<file path="config.mk">
export PLATFORM = ihp-sg13g2
export DESIGN_NAME = datapath_scheduler
export DESIGN_NICKNAME = d
export VERILOG_FILES = /design/src/rtl/datapath_scheduler.sv
export SDC_FILE = /design/constraint.sdc
export NUM_CORES = 1
export LEC_CHECK = 0
export BUFFER_PORTS_ARGS = -buffer_cell sg13g2_buf_2
export CAP_MARGIN = 20
export CORE_UTILIZATION = 49
export CTS_CLUSTER_SIZE = 5
export DETAILED_ROUTE_END_ITERATION = 8
export PLACE_DENSITY_LB_ADDON = 0.2
export SLEW_MARGIN = 0
export SYNTH_ARGS = -nofsm -noshare
export SYNTH_HDL_FRONTEND = slang
export SYNTH_SLANG_ARGS = --single-unit
export TNS_END_PERCENT = 30
</file>
<file path="constraint.sdc">
create_clock -name clk -period 1.1 [get_ports clk]
set_input_delay 0.055 -clock clk [delete_from_list [all_inputs] [get_ports clk]]
set_output_delay 0.055 -clock clk [all_outputs]
set_load 0.1 [all_outputs]
</file>
<file path="src/rtl/datapath_scheduler.sv">
// Round-robin scheduler sharing one datapath among three requesters: grants one
// operand triple, strobes it into the datapath, captures results after LATENCY cycles.
module datapath_scheduler #(
   parameter int W       = 8,
   parameter int LATENCY = 2
) (
   input  logic           clk,
   input  logic           reset_n,
   input  logic [2:0]     req,
   input  logic [3*W-1:0] op1,
   input  logic [3*W-1:0] op2,
   input  logic [3*W-1:0] op3,
   output logic [2:0]     grant,
   output logic [W-1:0]   dp_in1,
   output logic [W-1:0]   dp_in2,
   output logic [W-1:0]   dp_in3,
   output logic           dp_load,
   input  logic [W-1:0]   dp_out1,
   input  logic [W-1:0]   dp_out2,
   output logic           resp_valid,
   input  logic           resp_ready,
   output logic [1:0]     resp_id,
   output logic [W-1:0]   resp_out1,
   output logic [W-1:0]   resp_out2,
   output logic           busy
);

   typedef enum logic [1:0] {IDLE, WAIT, RESP} state_t;

   state_t     state;
   logic [1:0] ptr;
   logic [3:0] cnt;
   logic [1:0] win;
   logic       win_vld;

   function automatic logic [1:0] rr_idx(input logic [1:0] base, input int unsigned off);
      int unsigned s;
      s = int'(base) + off;
      if (s >= 3) s = s - 3;
      return s[1:0];
   endfunction

   function automatic logic [1:0] next_ptr(input logic [1:0] k);
      return (k == 2'd2) ? 2'd0 : k + 2'd1;
   endfunction

   // First requester found scanning from ptr upward (mod 3) wins.
   always_comb begin
      win     = 2'd0;
      win_vld = 1'b0;
      for (int j = 0; j < 3; j++) begin
         if (!win_vld && req[rr_idx(ptr, j)]) begin
            win     = rr_idx(ptr, j);
            win_vld = 1'b1;
         end
      end
   end

   assign grant = (reset_n && state == IDLE && win_vld) ? (3'b001 << win) : 3'b000;
   assign busy  = (state != IDLE);

   always_ff @(posedge clk or negedge reset_n) begin
      if (!reset_n) begin
         state      <= IDLE;
         ptr        <= 2'd0;
         cnt        <= 4'd0;
         dp_in1     <= '0;
         dp_in2     <= '0;
         dp_in3     <= '0;
         dp_load    <= 1'b0;
         resp_valid <= 1'b0;
         resp_id    <= 2'd0;
         resp_out1  <= '0;
         resp_out2  <= '0;
      end else begin
         case (state)
            IDLE: begin
               if (win_vld) begin
                  dp_in1  <= op1[int'(win)*W +: W];
                  dp_in2  <= op2[int'(win)*W +: W];
                  dp_in3  <= op3[int'(win)*W +: W];
                  dp_load <= 1'b1;
                  resp_id <= win;
                  ptr     <= next_ptr(win);
                  cnt     <= 4'(LATENCY);
                  state   <= WAIT;
               end
            end
            WAIT: begin
               dp_load <= 1'b0;
               // cnt reaches zero exactly when the datapath presents this load's results.
               if (cnt == 4'd0) begin
                  resp_out1  <= dp_out1;
                  resp_out2  <= dp_out2;
                  resp_valid <= 1'b1;
                  state      <= RESP;
               end else begin
                  cnt <= cnt - 4'd1;
               end
            end
            RESP: begin
               if (resp_ready) begin
                  resp_valid <= 1'b0;
                  state      <= IDLE;
               end
            end
            default: state <= IDLE;
         endcase
      end
   end

endmodule

</file>
* After elaboration in Yosys (flattened, before gate mapping) *
Cells that the tools add are included.

word-level totals
  flip-flop bits (word level) = 52
  bits of input ports = 94
  output and inout port bits = 48
  logic and storage cells = 81

cells by class
  add/subtract/negate cells = 7
  order comparisons = 6
  equal/unequal tests = 7
  shift-type cells = 4
  muxes and demuxes = 29
  reductions and logical operators = 17

operators with widths
  operator                                                                             number
  24-bit by 6-bit variable part select with 8-bit output                               3
  2-bit 2-to-1 mux                                                                     10
  2-bit by 3-bit less-than comparator with 1-bit output, second input constant         3
  1-bit 2-to-1 mux                                                                     9
  3-bit AND reduction                                                                  3
  4-bit 2-to-1 mux                                                                     2
  2-bit inequality test, second input constant                                         4
  4-bit one-hot mux with 2 select lines                                                1
  1-bit binary-select mux with 2-bit select                                            3
  3-bit by 2-bit greater-or-equal comparator with 1-bit output, second input constant  2
  2-bit one-hot mux with 3 select lines                                                1
  2-bit AND reduction                                                                  3
  2-bit nonzero test                                                                   3
  2-bit subtractor, second input constant                                              3
  2-bit equality test, second input constant                                           2
  1-bit logical AND                                                                    4
  4-bit zero test                                                                      1
  1-bit one-hot mux with 2 select lines                                                2
  4-bit by 1-bit subtractor with 4-bit output, second input constant                   1
  2-bit by 1-bit adder with 3-bit output, second input constant                        1
  2-bit by 2-bit adder with 3-bit output, second input constant                        1
  3-bit 2-to-1 mux                                                                     1
  1-bit by 2-bit left shift with 3-bit output, first input constant                    1
  2-bit by 1-bit adder with 2-bit output, second input constant                        1
  4 further kinds                                                                      5

* Logic depth before layout (Yosys ltp) *
Gate-level depths: netlist (run 1).

  depth in word-level cells = 13
  mapped depth = 7
  depth with buffers taken out = 5

* Worst setup path after synthesis (run 1) *
No wires, ideal clock.

  path type = reg2out
  start = register state[1]
  end = output grant[2]
  arrival = 1.241 ns
  data required time = 1.045 ns
  path slack = -0.196 ns
  cell stages (with the launch flop) = 6
  buffers on the path = 1
  cells stage by stage = dfrbpq_1 or2_1 buf_2 nor2_1 nand2_1 nor2_1

on the way
  longest elaborated chain between the ends = 4

ends and longest elaborated chain
  element                         RTL line  source
  start: declaration              30        state_t state;
  start signal: assignment        64        state <= IDLE;
  start signal: assignment        86        state <= WAIT;
  start signal: assignment        96        state <= RESP;
  2-bit zero test                 59        assign grant = (reset_n && state == IDLE && win_vld) ? (3'b001 << win) : 3'b000;
  1-bit logical AND (2 in a row)  59
  3-bit 2-to-1 mux                59
  end: declaration                13        output logic [2:0] grant,

No other way between the ends.

* Worst setup path after layout (run 1) *
  start = register ptr[0]
  end = output grant[0]

on the way
  longest elaborated chain between the ends = 13
  elaborated cells on any way between the ends = 30
  those cells by class = add/sub: 5; order compare: 3; shift: 1; mux: 16; reduce/logical: 5

ends and longest elaborated chain
  element                                                                          RTL line  source
  start: declaration                                                               31        logic [1:0] ptr;
  start signal: assignment                                                         84        ptr <= next_ptr(win);
  branches (longest 12 deep; another with 2-bit by 1-bit adder with 3-bit output)  n/a
  3-bit 2-to-1 mux (*)                                                             59

Every way passes the cells marked *. The select of a mux whose other input is x is not followed.

==> results of run 1 <==
report_power, final:
group	switching [mW]	total (mW)	internal, mW
combinational	4.25	6.01	1.77
clock	0.414	0.730	0.316
sequential	0.296	4.05	3.75
worst max path at each step:
stage,start,end,cells past startpoint
6_report,ptr[0]$_DFFE_PN0P_,grant[0],7
2_1_floorplan,state[1]$_DFFE_PN0P_,grant[2],5
5_1_grt,ptr[0]$_DFFE_PN0P_,grant[0],7
3_5_place_dp,ptr[1]$_DFFE_PN0P_,dp_in1[4]$_DFFE_PN0P_,6
4_1_cts,ptr[0]$_DFFE_PN0P_,grant[0],7
3_3_place_gp,ptr[1]$_DFFE_PN0P_,dp_in1[4]$_DFFE_PN0P_,6
flip-flops by register name (all words and copies together) (netlist names):
| register | flops |
|---|---|
| resp_out1 | 8 |
| resp_out2 | 8 |
| dp_in2 | 8 |
| dp_in1 | 8 |
| ptr | 2 |
| resp_id | 1 |
| dp_in3 | 8 |
| resp_valid | 1 |
| state | 2 |
| dp_load | 1 |
| cnt | 4 |
kinds of logic after synthesis:
logic type             count (synthesis)
AOI/OAI and AO/OA                     87
buffers and inverters                 53
DFF                                   51
muxes                                 16
and+or+nand+nor                      109
per-layer routing:
| layer | track usage (%) | vias up | part of all wire (%) |
|---|---|---|---|
| Metal1 | - | 1533 | - |
| Metal2 | 23.53 | 1325 | 52 |
| Metal3 | 14.45 | 112 | 43 |
| Metal4 | 0.1218 | 0 | 5.1 |
| Metal5 | 0 | - | 0 |
critical path: stages (launching register included):
cell      delay, ns
dfrbpq_2       0.21
buf_8          0.08
nor2b_2        0.05
o21ai_1        0.08
nand3_1        0.08
buf_2          0.10
and4_2         0.22
buf_16         0.10
layout by cell type (no fill, tap or decap):
cell type / Yosys / final
nand2b_1: 4 / 4
a21oi_2: 0 / 1
nand3b_1: 2 / 2
o21ai_1: 59 / 59
a22oi_1: 3 / 3
nor2b_1: 3 / 1
nand3_1: 3 / 3
buf_4: 5 / 17
inv_2: 0 / 1
mux2_1: 16 / 16
dfrbpq_1: 51 / 48
buf_2: 3 / 150
nand2b_2: 1 / 1
dlygate4sd3_1: 0 / 12
buf_8: 8 / 9
nand2_2: 0 / 1
buf_1: 5 / 33
or2_1: 3 / 2
nor3_1: 4 / 4
and3_1: 2 / 1
nor2_2: 0 / 3
and4_2: 0 / 1
or2_2: 0 / 1
nand2_1: 54 / 53
a221oi_1: 24 / 24
and3_2: 0 / 1
nor2b_2: 0 / 2
nor4_2: 1 / 1
dfrbpq_2: 0 / 3
buf_16: 3 / 5
inv_1: 29 / 33
nor2_1: 31 / 28
metrics by stage:
stage	area, sq um	TNS (ns)
after CTS	6851	-0.8386
after global placement	6581	0
after global routing	7292	-3.064
after floorplan	5206	-1.287
after detailed placement	6581	0
final	7292	-1.080
timing repair:
action	in CTS	in global routing
hold buffers	1	11
endpoints found under the hold margin	1	11
setup endpoints to repair	7	47
resized for setup	11	33
pin swaps	5	43
setup buffers	7	9
area by class of cell:
class                           count  area share (%)
Timing Repair Buffer              217           32.25
Multi-Input combinational cell    212           29.06
Inverter                           29           2.190
Clock inverter                      5          0.3732
Sequential cell                    51           34.34
Clock buffer                        9           1.791
==> results.sh, run 1 <==
export IMPL_syn_num_nets=410
export IMPL_dieArea_sq_um=19060
export IMPL_htreeDepth=3
export IMPL_grt_usage_pct=9.237
export IMPL_holdPathStages=2
export IMPL_root_buffer="buf_4"
export IMPL_crit_type="reg -> out"
export IMPL_initial_utilization_pct=51.56
export IMPL_power_mw=10.79
export IMPL_drv_fanout=0
export IMPL_drv_cap=0
export IMPL_post_drt_wl_per_cell_um=26.35
export IMPL_finalSetupViolCount=27
export IMPL_final_nets=614
export IMPL_worstMarginPinSlew_ns=0.2525
export IMPL_detail_route_vias_per_cell=5.679
export IMPL_finalNonFillerCells=523
export IMPL_placed_cells=482
export IMPL_num_fill_cells=477
export IMPL_cts_buffers=9
export IMPL_syn_area_sq_um=5206
export IMPL_p_per_area_nw_per_um2=1480
export IMPL_clock_path_buffers=2
export IMPL_synth_compound_area_share_pct=17.77
export IMPL_hold_path_end="resp_out1[5]$_DFFE_PN0P_"
export IMPL_fin_worst_skew_ns=0.008765
export IMPL_drv_slew=0
export IMPL_setup_slack_ns=-0.1152
export IMPL_fin_util_pct=72.23
export IMPL_yosysSeqAreaShare_pct=48.00
export IMPL_drc_errors=0
export IMPL_synth_mux_area_share_pct=5.577
export IMPL_gp_congestion=0.5665
export IMPL_grt_setup_unrepaired="yes"
export IMPL_yosys_area_share_simple_pct=16.77
export IMPL_synth_common_cells="o21ai_1 (59), nand2_1 (54), dfrbpq_1 (51), nor2_1 (31), inv_1 (29)"
export IMPL_reg2regPathDepth=9
export IMPL_status="complete, but fails checks"
export IMPL_yosysTopAreaCell="dfrbpq_1"
export IMPL_ant_nets=0
export IMPL_slew_headroom_pct=89.93
export IMPL_grt_start_max_net_pins=9
export IMPL_finalHoldViolations=0
export IMPL_wl_metal4_um=706
export IMPL_reg2reg_to="dp_in1[4]$_DFFE_PN0P_"
export IMPL_worstHoldStart="dp_out1[5]"
export IMPL_wl_um=13780
export IMPL_dp_hpwl_um=10650
export IMPL_worstSkewPairLatency_ns=0.24
export IMPL_metal2_length_um=7143
export IMPL_fin_crit_sh_pct=110.5
export IMPL_io_buffers=141
export IMPL_start_kind="flop"
export IMPL_synth_xor_xnor_area_share_pct=0
export IMPL_avgSynthCellArea_sq_um=16.47
export IMPL_reg2reg_setup_slack_ns=-0.07
export IMPL_seq_area_sq_um=2504
export IMPL_grt_pass1_wl_um=19890
export IMPL_n_antenna_cell=0
export IMPL_synth_cell_type_count=24
export IMPL_r2r_start="ptr[0]$_DFFE_PN0P_"
export IMPL_ir_drop_mv=13.37
export IMPL_synth_most_common_cell="o21ai_1"
export IMPL_cts_tree="built"
export IMPL_die_w_um=138.1
export IMPL_antenna_found_initial=0
export IMPL_synth_area_leaders="dfrbpq_1 (48%), o21ai_1 (10%), nand2_1 (7.5%)"
export IMPL_p_leak_nw=233.0
export IMPL_yosys_area_top_type_share_pct=48.00
export IMPL_drtPass1Iterations=4
export IMPL_crit_required_ns=1.04
export IMPL_min_path_type="in -> reg"
export IMPL_path_max_fanout=3
export IMPL_placementRows=26
export IMPL_clk_pin_slew_ns=0.06
export IMPL_crit_arrival_ns=1.16
export IMPL_overflow=0
export IMPL_synth_comb_area_leader="compound AO/OA/AOI/OAI gates"
export IMPL_ys_warn_count=1
export IMPL_grt_pass1_vias=2999
export IMPL_min_period_ns=1.215
export IMPL_ys_ff_latch=51
export IMPL_coreArea_sq_um=10100
export IMPL_cts_sinks=51
export IMPL_multi_input_area_sq_um=2119
export IMPL_drive_above_1_share_pct=37.67
export IMPL_synthToLayoutAreaGrowth_pct=40.08
export IMPL_drtIter0Drc=165
export IMPL_dp_slack_ns=0.001408
export IMPL_ios=142
export IMPL_metal3_length_um=5933
export IMPL_syn_inst=316
export IMPL_cp_end_kind="primary output"
export IMPL_tapcell_inserted=0
export IMPL_clock_fmax_mhz=822.9
export IMPL_num_vias=2970
export IMPL_violations="setup timing"
export IMPL_holdWs_ns=0.02044
export IMPL_synth_flop_cell="dfrbpq_1"
export IMPL_die_height_um=138.1
Power figures use the tool's default switching activity.
==> run 2: changes to the inputs <==
- CORE_UTILIZATION: 49 -> 47
==> run 2 against run 1 <==
Compared with the run above: the run still ends with setup timing unresolved; highest routed layer unchanged; via count down 4.1%; non-clock buffer count shrank 20; fmax rose by 5.2%; sequential share of layout area increased by 1.6 points; design area decreased by 4.5%; critical path depth fell by 2; critical endpoint unchanged; utilization decreased by 7.0 points; clock power down 2%; die area rose by 3.2%.
==> results.sh, run 2 (synthesized netlist as in run 1, its figures left out) <==
export IMPL_status="complete, but fails checks"
export IMPL_violations="setup timing"
export IMPL_coreArea_sq_um=10680
export IMPL_num_vias=2847
export IMPL_crit_chain="buf_2 -> nor2b_2 -> o21ai_1 -> and4_2 -> buf_16"
export IMPL_placed_cells=477
export IMPL_finalSetupViolCount=15
export IMPL_root_buffer="buf_4"
export IMPL_tapcell_inserted=0
export IMPL_drv_fanout=0
export IMPL_clock_path_buffers=2
export IMPL_cp_end_kind="primary output"
export IMPL_ir_drop_mv=15.60
export IMPL_startpoint="ptr[1]$_DFFE_PN0P_"
export IMPL_mostFrequentLayoutCell="buf_2"
export IMPL_fin_worst_skew_ns=0.006609
export IMPL_wl_um=12870
export IMPL_cts_buffers=9
export IMPL_layout_common_cells="buf_2 (151), o21ai_1 (59), nand2_1 (53), dfrbpq_1 (47), inv_1 (34)"
export IMPL_metal3_length_um=5667
export IMPL_clock_fmax_mhz=866.1
export IMPL_max_stage_delay_ns=0.24
export IMPL_drc_errors=0
export IMPL_cts_sinks=51
export IMPL_finalNonFillerCells=503
export IMPL_drtPass1Iterations=4
export IMPL_metal2_length_um=6707
export IMPL_antenna_found_initial=0
export IMPL_finalHoldViolations=0
export IMPL_post_drt_wl_per_cell_um=25.58
export IMPL_fin_crit_sh_pct=105.0
export IMPL_path_max_fanout=5
export IMPL_crit_required_ns=1.04
export IMPL_power_mw=10.57
export IMPL_drv_cap=0
export IMPL_comb_power_share_pct=54.9
export IMPL_n_antenna_cell=0
export IMPL_drv_slew=0
export IMPL_grt_pass1_vias=2934
export IMPL_placementRows=27
export IMPL_min_period_ns=1.155
export IMPL_overflow=0
export IMPL_initial_utilization_pct=48.74
export IMPL_min_path_type="in -> reg"
export IMPL_dieArea_sq_um=19670
export IMPL_final_nets=594
export IMPL_ant_nets=0
export IMPL_worst_path_buf_inv=2
export IMPL_die_w_um=140.2
export IMPL_cp_top_family="simple AND/OR/NAND/NOR gates"
export IMPL_grt_start_max_net_pins=9
export IMPL_io_buffers=141
export IMPL_start_kind="flop"
export IMPL_seq_power_share_pct=38.4
export IMPL_p_int_mw=5.690
export IMPL_r2r_start="ptr[1]$_DFFE_PN0P_"
export IMPL_die_height_um=140.2
export IMPL_ios=142
export IMPL_worstHoldStart="dp_out2[7]"
export IMPL_drtIter0Drc=167
export IMPL_crit_arrival_ns=1.10
export IMPL_clk_pin_slew_ns=0.05
export IMPL_slew_headroom_pct=86.38
export IMPL_p_per_area_nw_per_um2=1518
export IMPL_drive_above_1_share_pct=38.77
export IMPL_num_fill_cells=585
export IMPL_clkPwrFrac_pct=6.8
export IMPL_detail_route_vias_per_cell=5.660
export IMPL_p_sw_mw=4.878
export IMPL_crit_type="reg -> out"
export IMPL_switching_share_pct=46.15
export IMPL_grt_usage_pct=8.859
export IMPL_slowest_stage="and4_2"
export IMPL_htreeDepth=3
export IMPL_p_leak_nw=275.3
export IMPL_worstMarginPinSlew_ns=0.3416
export IMPL_cts_tree="built"
export IMPL_synthToLayoutAreaGrowth_pct=33.77
export IMPL_wl_metal4_um=490
export IMPL_holdWs_ns=0.02465
export IMPL_dp_hpwl_um=10520
export IMPL_routed_top_layer="Metal4"
export IMPL_worstSkewPairLatency_ns=0.23
export IMPL_setup_slack_ns=-0.05462
export IMPL_gp_congestion=0.5658
export IMPL_grt_pass1_wl_um=19500
export IMPL_grt_setup_unrepaired="yes"
run 2: per-stage QoR:
stage	util (%)	instance area [sq um]	setup TNS, ns	setup slack, ns
detailed placement	61.67	6586	-0.2983	-0.06140
global route	65.21	6964	-2.205	-0.1339
finish	65.21	6964	-0.2750	-0.05462
floorplan	-	5206	-1.287	-0.1959
global placement	61.67	6586	0	0.03709
CTS	64.00	6835	-0.08995	-0.04809
run 2: routing by layer:
layer,vias to the layer above,track usage (%)
Metal4,0,0.5229
Metal5,-,0
Metal3,81,13.51
Metal1,1491,-
Metal2,1275,22.56
run 2: power by group through the flow:
stage          Clock [mW]  Combinational, mW  Sequential [mW]
5_1_grt             0.807               6.12             4.12
4_1_cts             0.741               5.73             4.05
2_1_floorplan           0               1.89             6.69
6_report            0.715               5.80             4.05
3_5_place_dp            0               5.66             4.07
3_3_place_gp            0               5.60             4.05
run 2: area by class of cell:
cell class / count / area [sq um] / area share, %
clock buffer: 9 / 130.6 / 1.876
timing repair buffer: 197 / 2030 / 29.16
sequential: 51 / 2506 / 35.98
multi-input combinational: 212 / 2112 / 30.33
clock inverter: 5 / 27.22 / 0.3908
inverter: 29 / 157.9 / 2.267
run 2: worst register-to-register path, stage by stage (launching register included):
cell and delay, ns:
dfrbpq_2 0.21, nand2b_1 0.11, buf_1 0.08, and3_2 0.13
buf_8 0.10, a221oi_1 0.21, o21ai_1 0.09, o21ai_1 0.10
run 2: path summary, 6_finish.rpt:
check	to	slack, ns	cells past startpoint
setup / recovery	grant[0]	-0.05	5
hold / removal	resp_out2[7]$_DFFE_PN0P_	0.02	2
setup reg to reg	dp_in2[6]$_DFFE_PN0P_	-0.04	7
hold reg to reg	dp_in3[6]$_DFFE_PN0P_	0.29	2
max in group asynchronous	dp_in2[3]$_DFFE_PN0P_	0.61	4
min in group asynchronous	dp_in3[3]$_DFFE_PN0P_	0.07	1
run 2: timing repair:
item / 4_1_cts / 5_1_grt
hold buffers: 1 / 2
hold endpoints to repair: 1 / 2
setup buffers: 6 / 4
endpoints found under the setup margin: 16 / 46
resized for setup: 11 / 16
pin swaps: 6 / 22
==> run 3: changes to the inputs <==
- BUFFER_PORTS_ARGS: -buffer_cell sg13g2_buf_2 -> unset
- DONT_BUFFER_PORTS: unset -> 1
==> run 3 against run 2 <==
Compared with the run above: the flow finishes with violations (fanout limit, setup timing); combinational power down 4.5%; sequential cell count is the same; register-to-register slack worse by 0.02 ns; critical path type unchanged; largest cell class unchanged.
==> results.sh, run 3 (synthesized netlist as in run 1, its figures left out) <==
export IMPL_fin_util_pct=64.20
export IMPL_finalSetupViolCount=16
export IMPL_num_vias=2719
export IMPL_cp_top_family="buffers and inverters"
export IMPL_mostFrequentLayoutCell="buf_1"
export IMPL_cts_buffers=9
export IMPL_drtPass1Iterations=4
export IMPL_io_buffers=0
export IMPL_fin_worst_skew_ns=0.006260
export IMPL_wl_um=13300
export IMPL_clock_fmax_mhz=851.3
export IMPL_overflow=0
export IMPL_num_fill_cells=533
export IMPL_layout_common_cells="buf_1 (67), dlygate4sd3_1 (66), o21ai_1 (59), nand2_1 (53), dfrbpq_1 (48)"
export IMPL_min_path_type="in -> reg"
export IMPL_antenna_found_initial=0
export IMPL_slew_headroom_pct=82.40
export IMPL_synthToLayoutAreaGrowth_pct=31.72
export IMPL_ios=142
export IMPL_placementRows=27
export IMPL_clock_path_buffers=2
export IMPL_crit_arrival_ns=1.12
export IMPL_grt_start_max_net_pins=54
export IMPL_holdWs_ns=0.007975
export IMPL_drive_above_1_share_pct=9.111
export IMPL_grt_pass1_vias=2711
export IMPL_start_kind="flop"
export IMPL_worstSkewPairLatency_ns=0.23
export IMPL_ant_nets=0
export IMPL_detail_route_vias_per_cell=5.898
export IMPL_violations="fanout limit, setup timing"
export IMPL_slowest_stage="dfrbpq_2"
export IMPL_initial_utilization_pct=48.74
export IMPL_die_w_um=140.2
export IMPL_dp_hpwl_um=9335
export IMPL_gp_congestion=0.5636
export IMPL_cp_end_kind="primary output"
export IMPL_min_period_ns=1.175
export IMPL_drv_cap=0
export IMPL_root_buffer="buf_4"
export IMPL_p_per_area_nw_per_um2=1500
export IMPL_grt_usage_pct=8.998
export IMPL_crit_type="reg -> out"
export IMPL_status="complete, but fails checks"
export IMPL_worst_path_buf_inv=3
export IMPL_clk_pin_slew_ns=0.05
export IMPL_worstMarginPinSlew_ns=0.4413
export IMPL_path_max_fanout=4
export IMPL_drtIter0Drc=184
export IMPL_max_stage_delay_ns=0.20
export IMPL_post_drt_wl_per_cell_um=28.85
export IMPL_crit_chain="buf_1 -> nor2b_1 -> o21ai_1 -> buf_2 -> and4_1 -> buf_8"
export IMPL_ir_drop_mv=19.06
export IMPL_finalHoldViolations=0
export IMPL_final_nets=552
export IMPL_tapcell_inserted=0
export IMPL_setup_slack_ns=-0.07467
export IMPL_drv_slew=0
export IMPL_cts_tree="built"
export IMPL_dieArea_sq_um=19670
export IMPL_die_height_um=140.2
export IMPL_p_leak_nw=292.8
export IMPL_grt_pass1_wl_um=19490
export IMPL_fin_crit_sh_pct=106.8
export IMPL_n_antenna_cell=0
export IMPL_dp_slack_ns=-0.04797
export IMPL_grt_setup_unrepaired="yes"
export IMPL_drc_errors=0
export IMPL_cts_sinks=51
export IMPL_drv_fanout=2
export IMPL_coreArea_sq_um=10680
export IMPL_crit_required_ns=1.04
export IMPL_htreeDepth=3
## run 3: cell types whose count changed in the layout (fill, tap and decap cells not counted), sizes merged
cell | before | now
buf | 203 | 98
dlygate4sd3 | 3 | 66
## run 3: metrics by stage
step | setup TNS (ns) | area [sq um] | power (mW) | instances
CTS | -0.2839 | 6742 | 10.24 | 459
floorplan | -1.287 | 5206 | 8.584 | 316
global route | -2.643 | 6857 | 10.75 | 461
finish | -0.4735 | 6857 | 10.29 | 461
detailed placement | -0.2844 | 5474 | 9.305 | 374
global placement | 0 | 5474 | 9.238 | 374
## run 3: cell type report
type | instances | area, sq um | area share, %
clock buffer | 9 | 130.6 | 1.905
clock inverter | 5 | 27.22 | 0.3969
timing repair buffer | 155 | 1923 | 28.05
multi-input combinational | 212 | 2114 | 30.83
inverter | 29 | 157.9 | 2.302
sequential | 51 | 2504 | 36.52
## run 3: repair_timing
action / in CTS / in global routing
hold endpoints to repair: 92 / 14
pin swaps: 5 / 5
hold buffers: 62 / 5
resized for setup: 10 / 5
endpoints found under the setup margin: 16 / 42
setup buffers: 9 / 1
## run 3: worst paths after layout
path                                             from                     to  slack [ns]  cells after the start
worst max register to register     ptr[1]$_DFFE_PN0P_  dp_in3[7]$_DFFE_PN0P_       -0.06                      6
worst min register to register  dp_in3[5]$_DFFE_PN0P_  dp_in3[5]$_DFFE_PN0P_        0.29                      2
worst min-delay path                          op3[14]  dp_in3[6]$_DFFE_PN0P_       0.008                      2
worst max-delay path               ptr[1]$_DFFE_PN0P_               grant[0]       -0.07                      6
max in group asynchronous                     reset_n  dp_in2[1]$_DFFE_PN0P_        0.46                      1
min in group asynchronous                     reset_n  dp_in1[3]$_DFFE_PN0P_        0.03                      1
## run 3: where the power goes
part / switching [mW] / total [mW] / internal [mW]
clock: 0.408 / 0.723 / 0.316
combinational: 4.18 / 5.54 / 1.36
sequential: 0.271 / 4.02 / 3.75
total: 4.86 / 10.3 / 5.43
## run 3: layer usage
metal | vias to the layer above | GRT usage [%] | routed length, um
Metal1 | 1404 | - | -
Metal2 | 1229 | 24.03 | 7106
Metal3 | 86 | 13.05 | 5746
Metal4 | 0 | 0.3090 | 450
Metal5 | - | 0 | 0
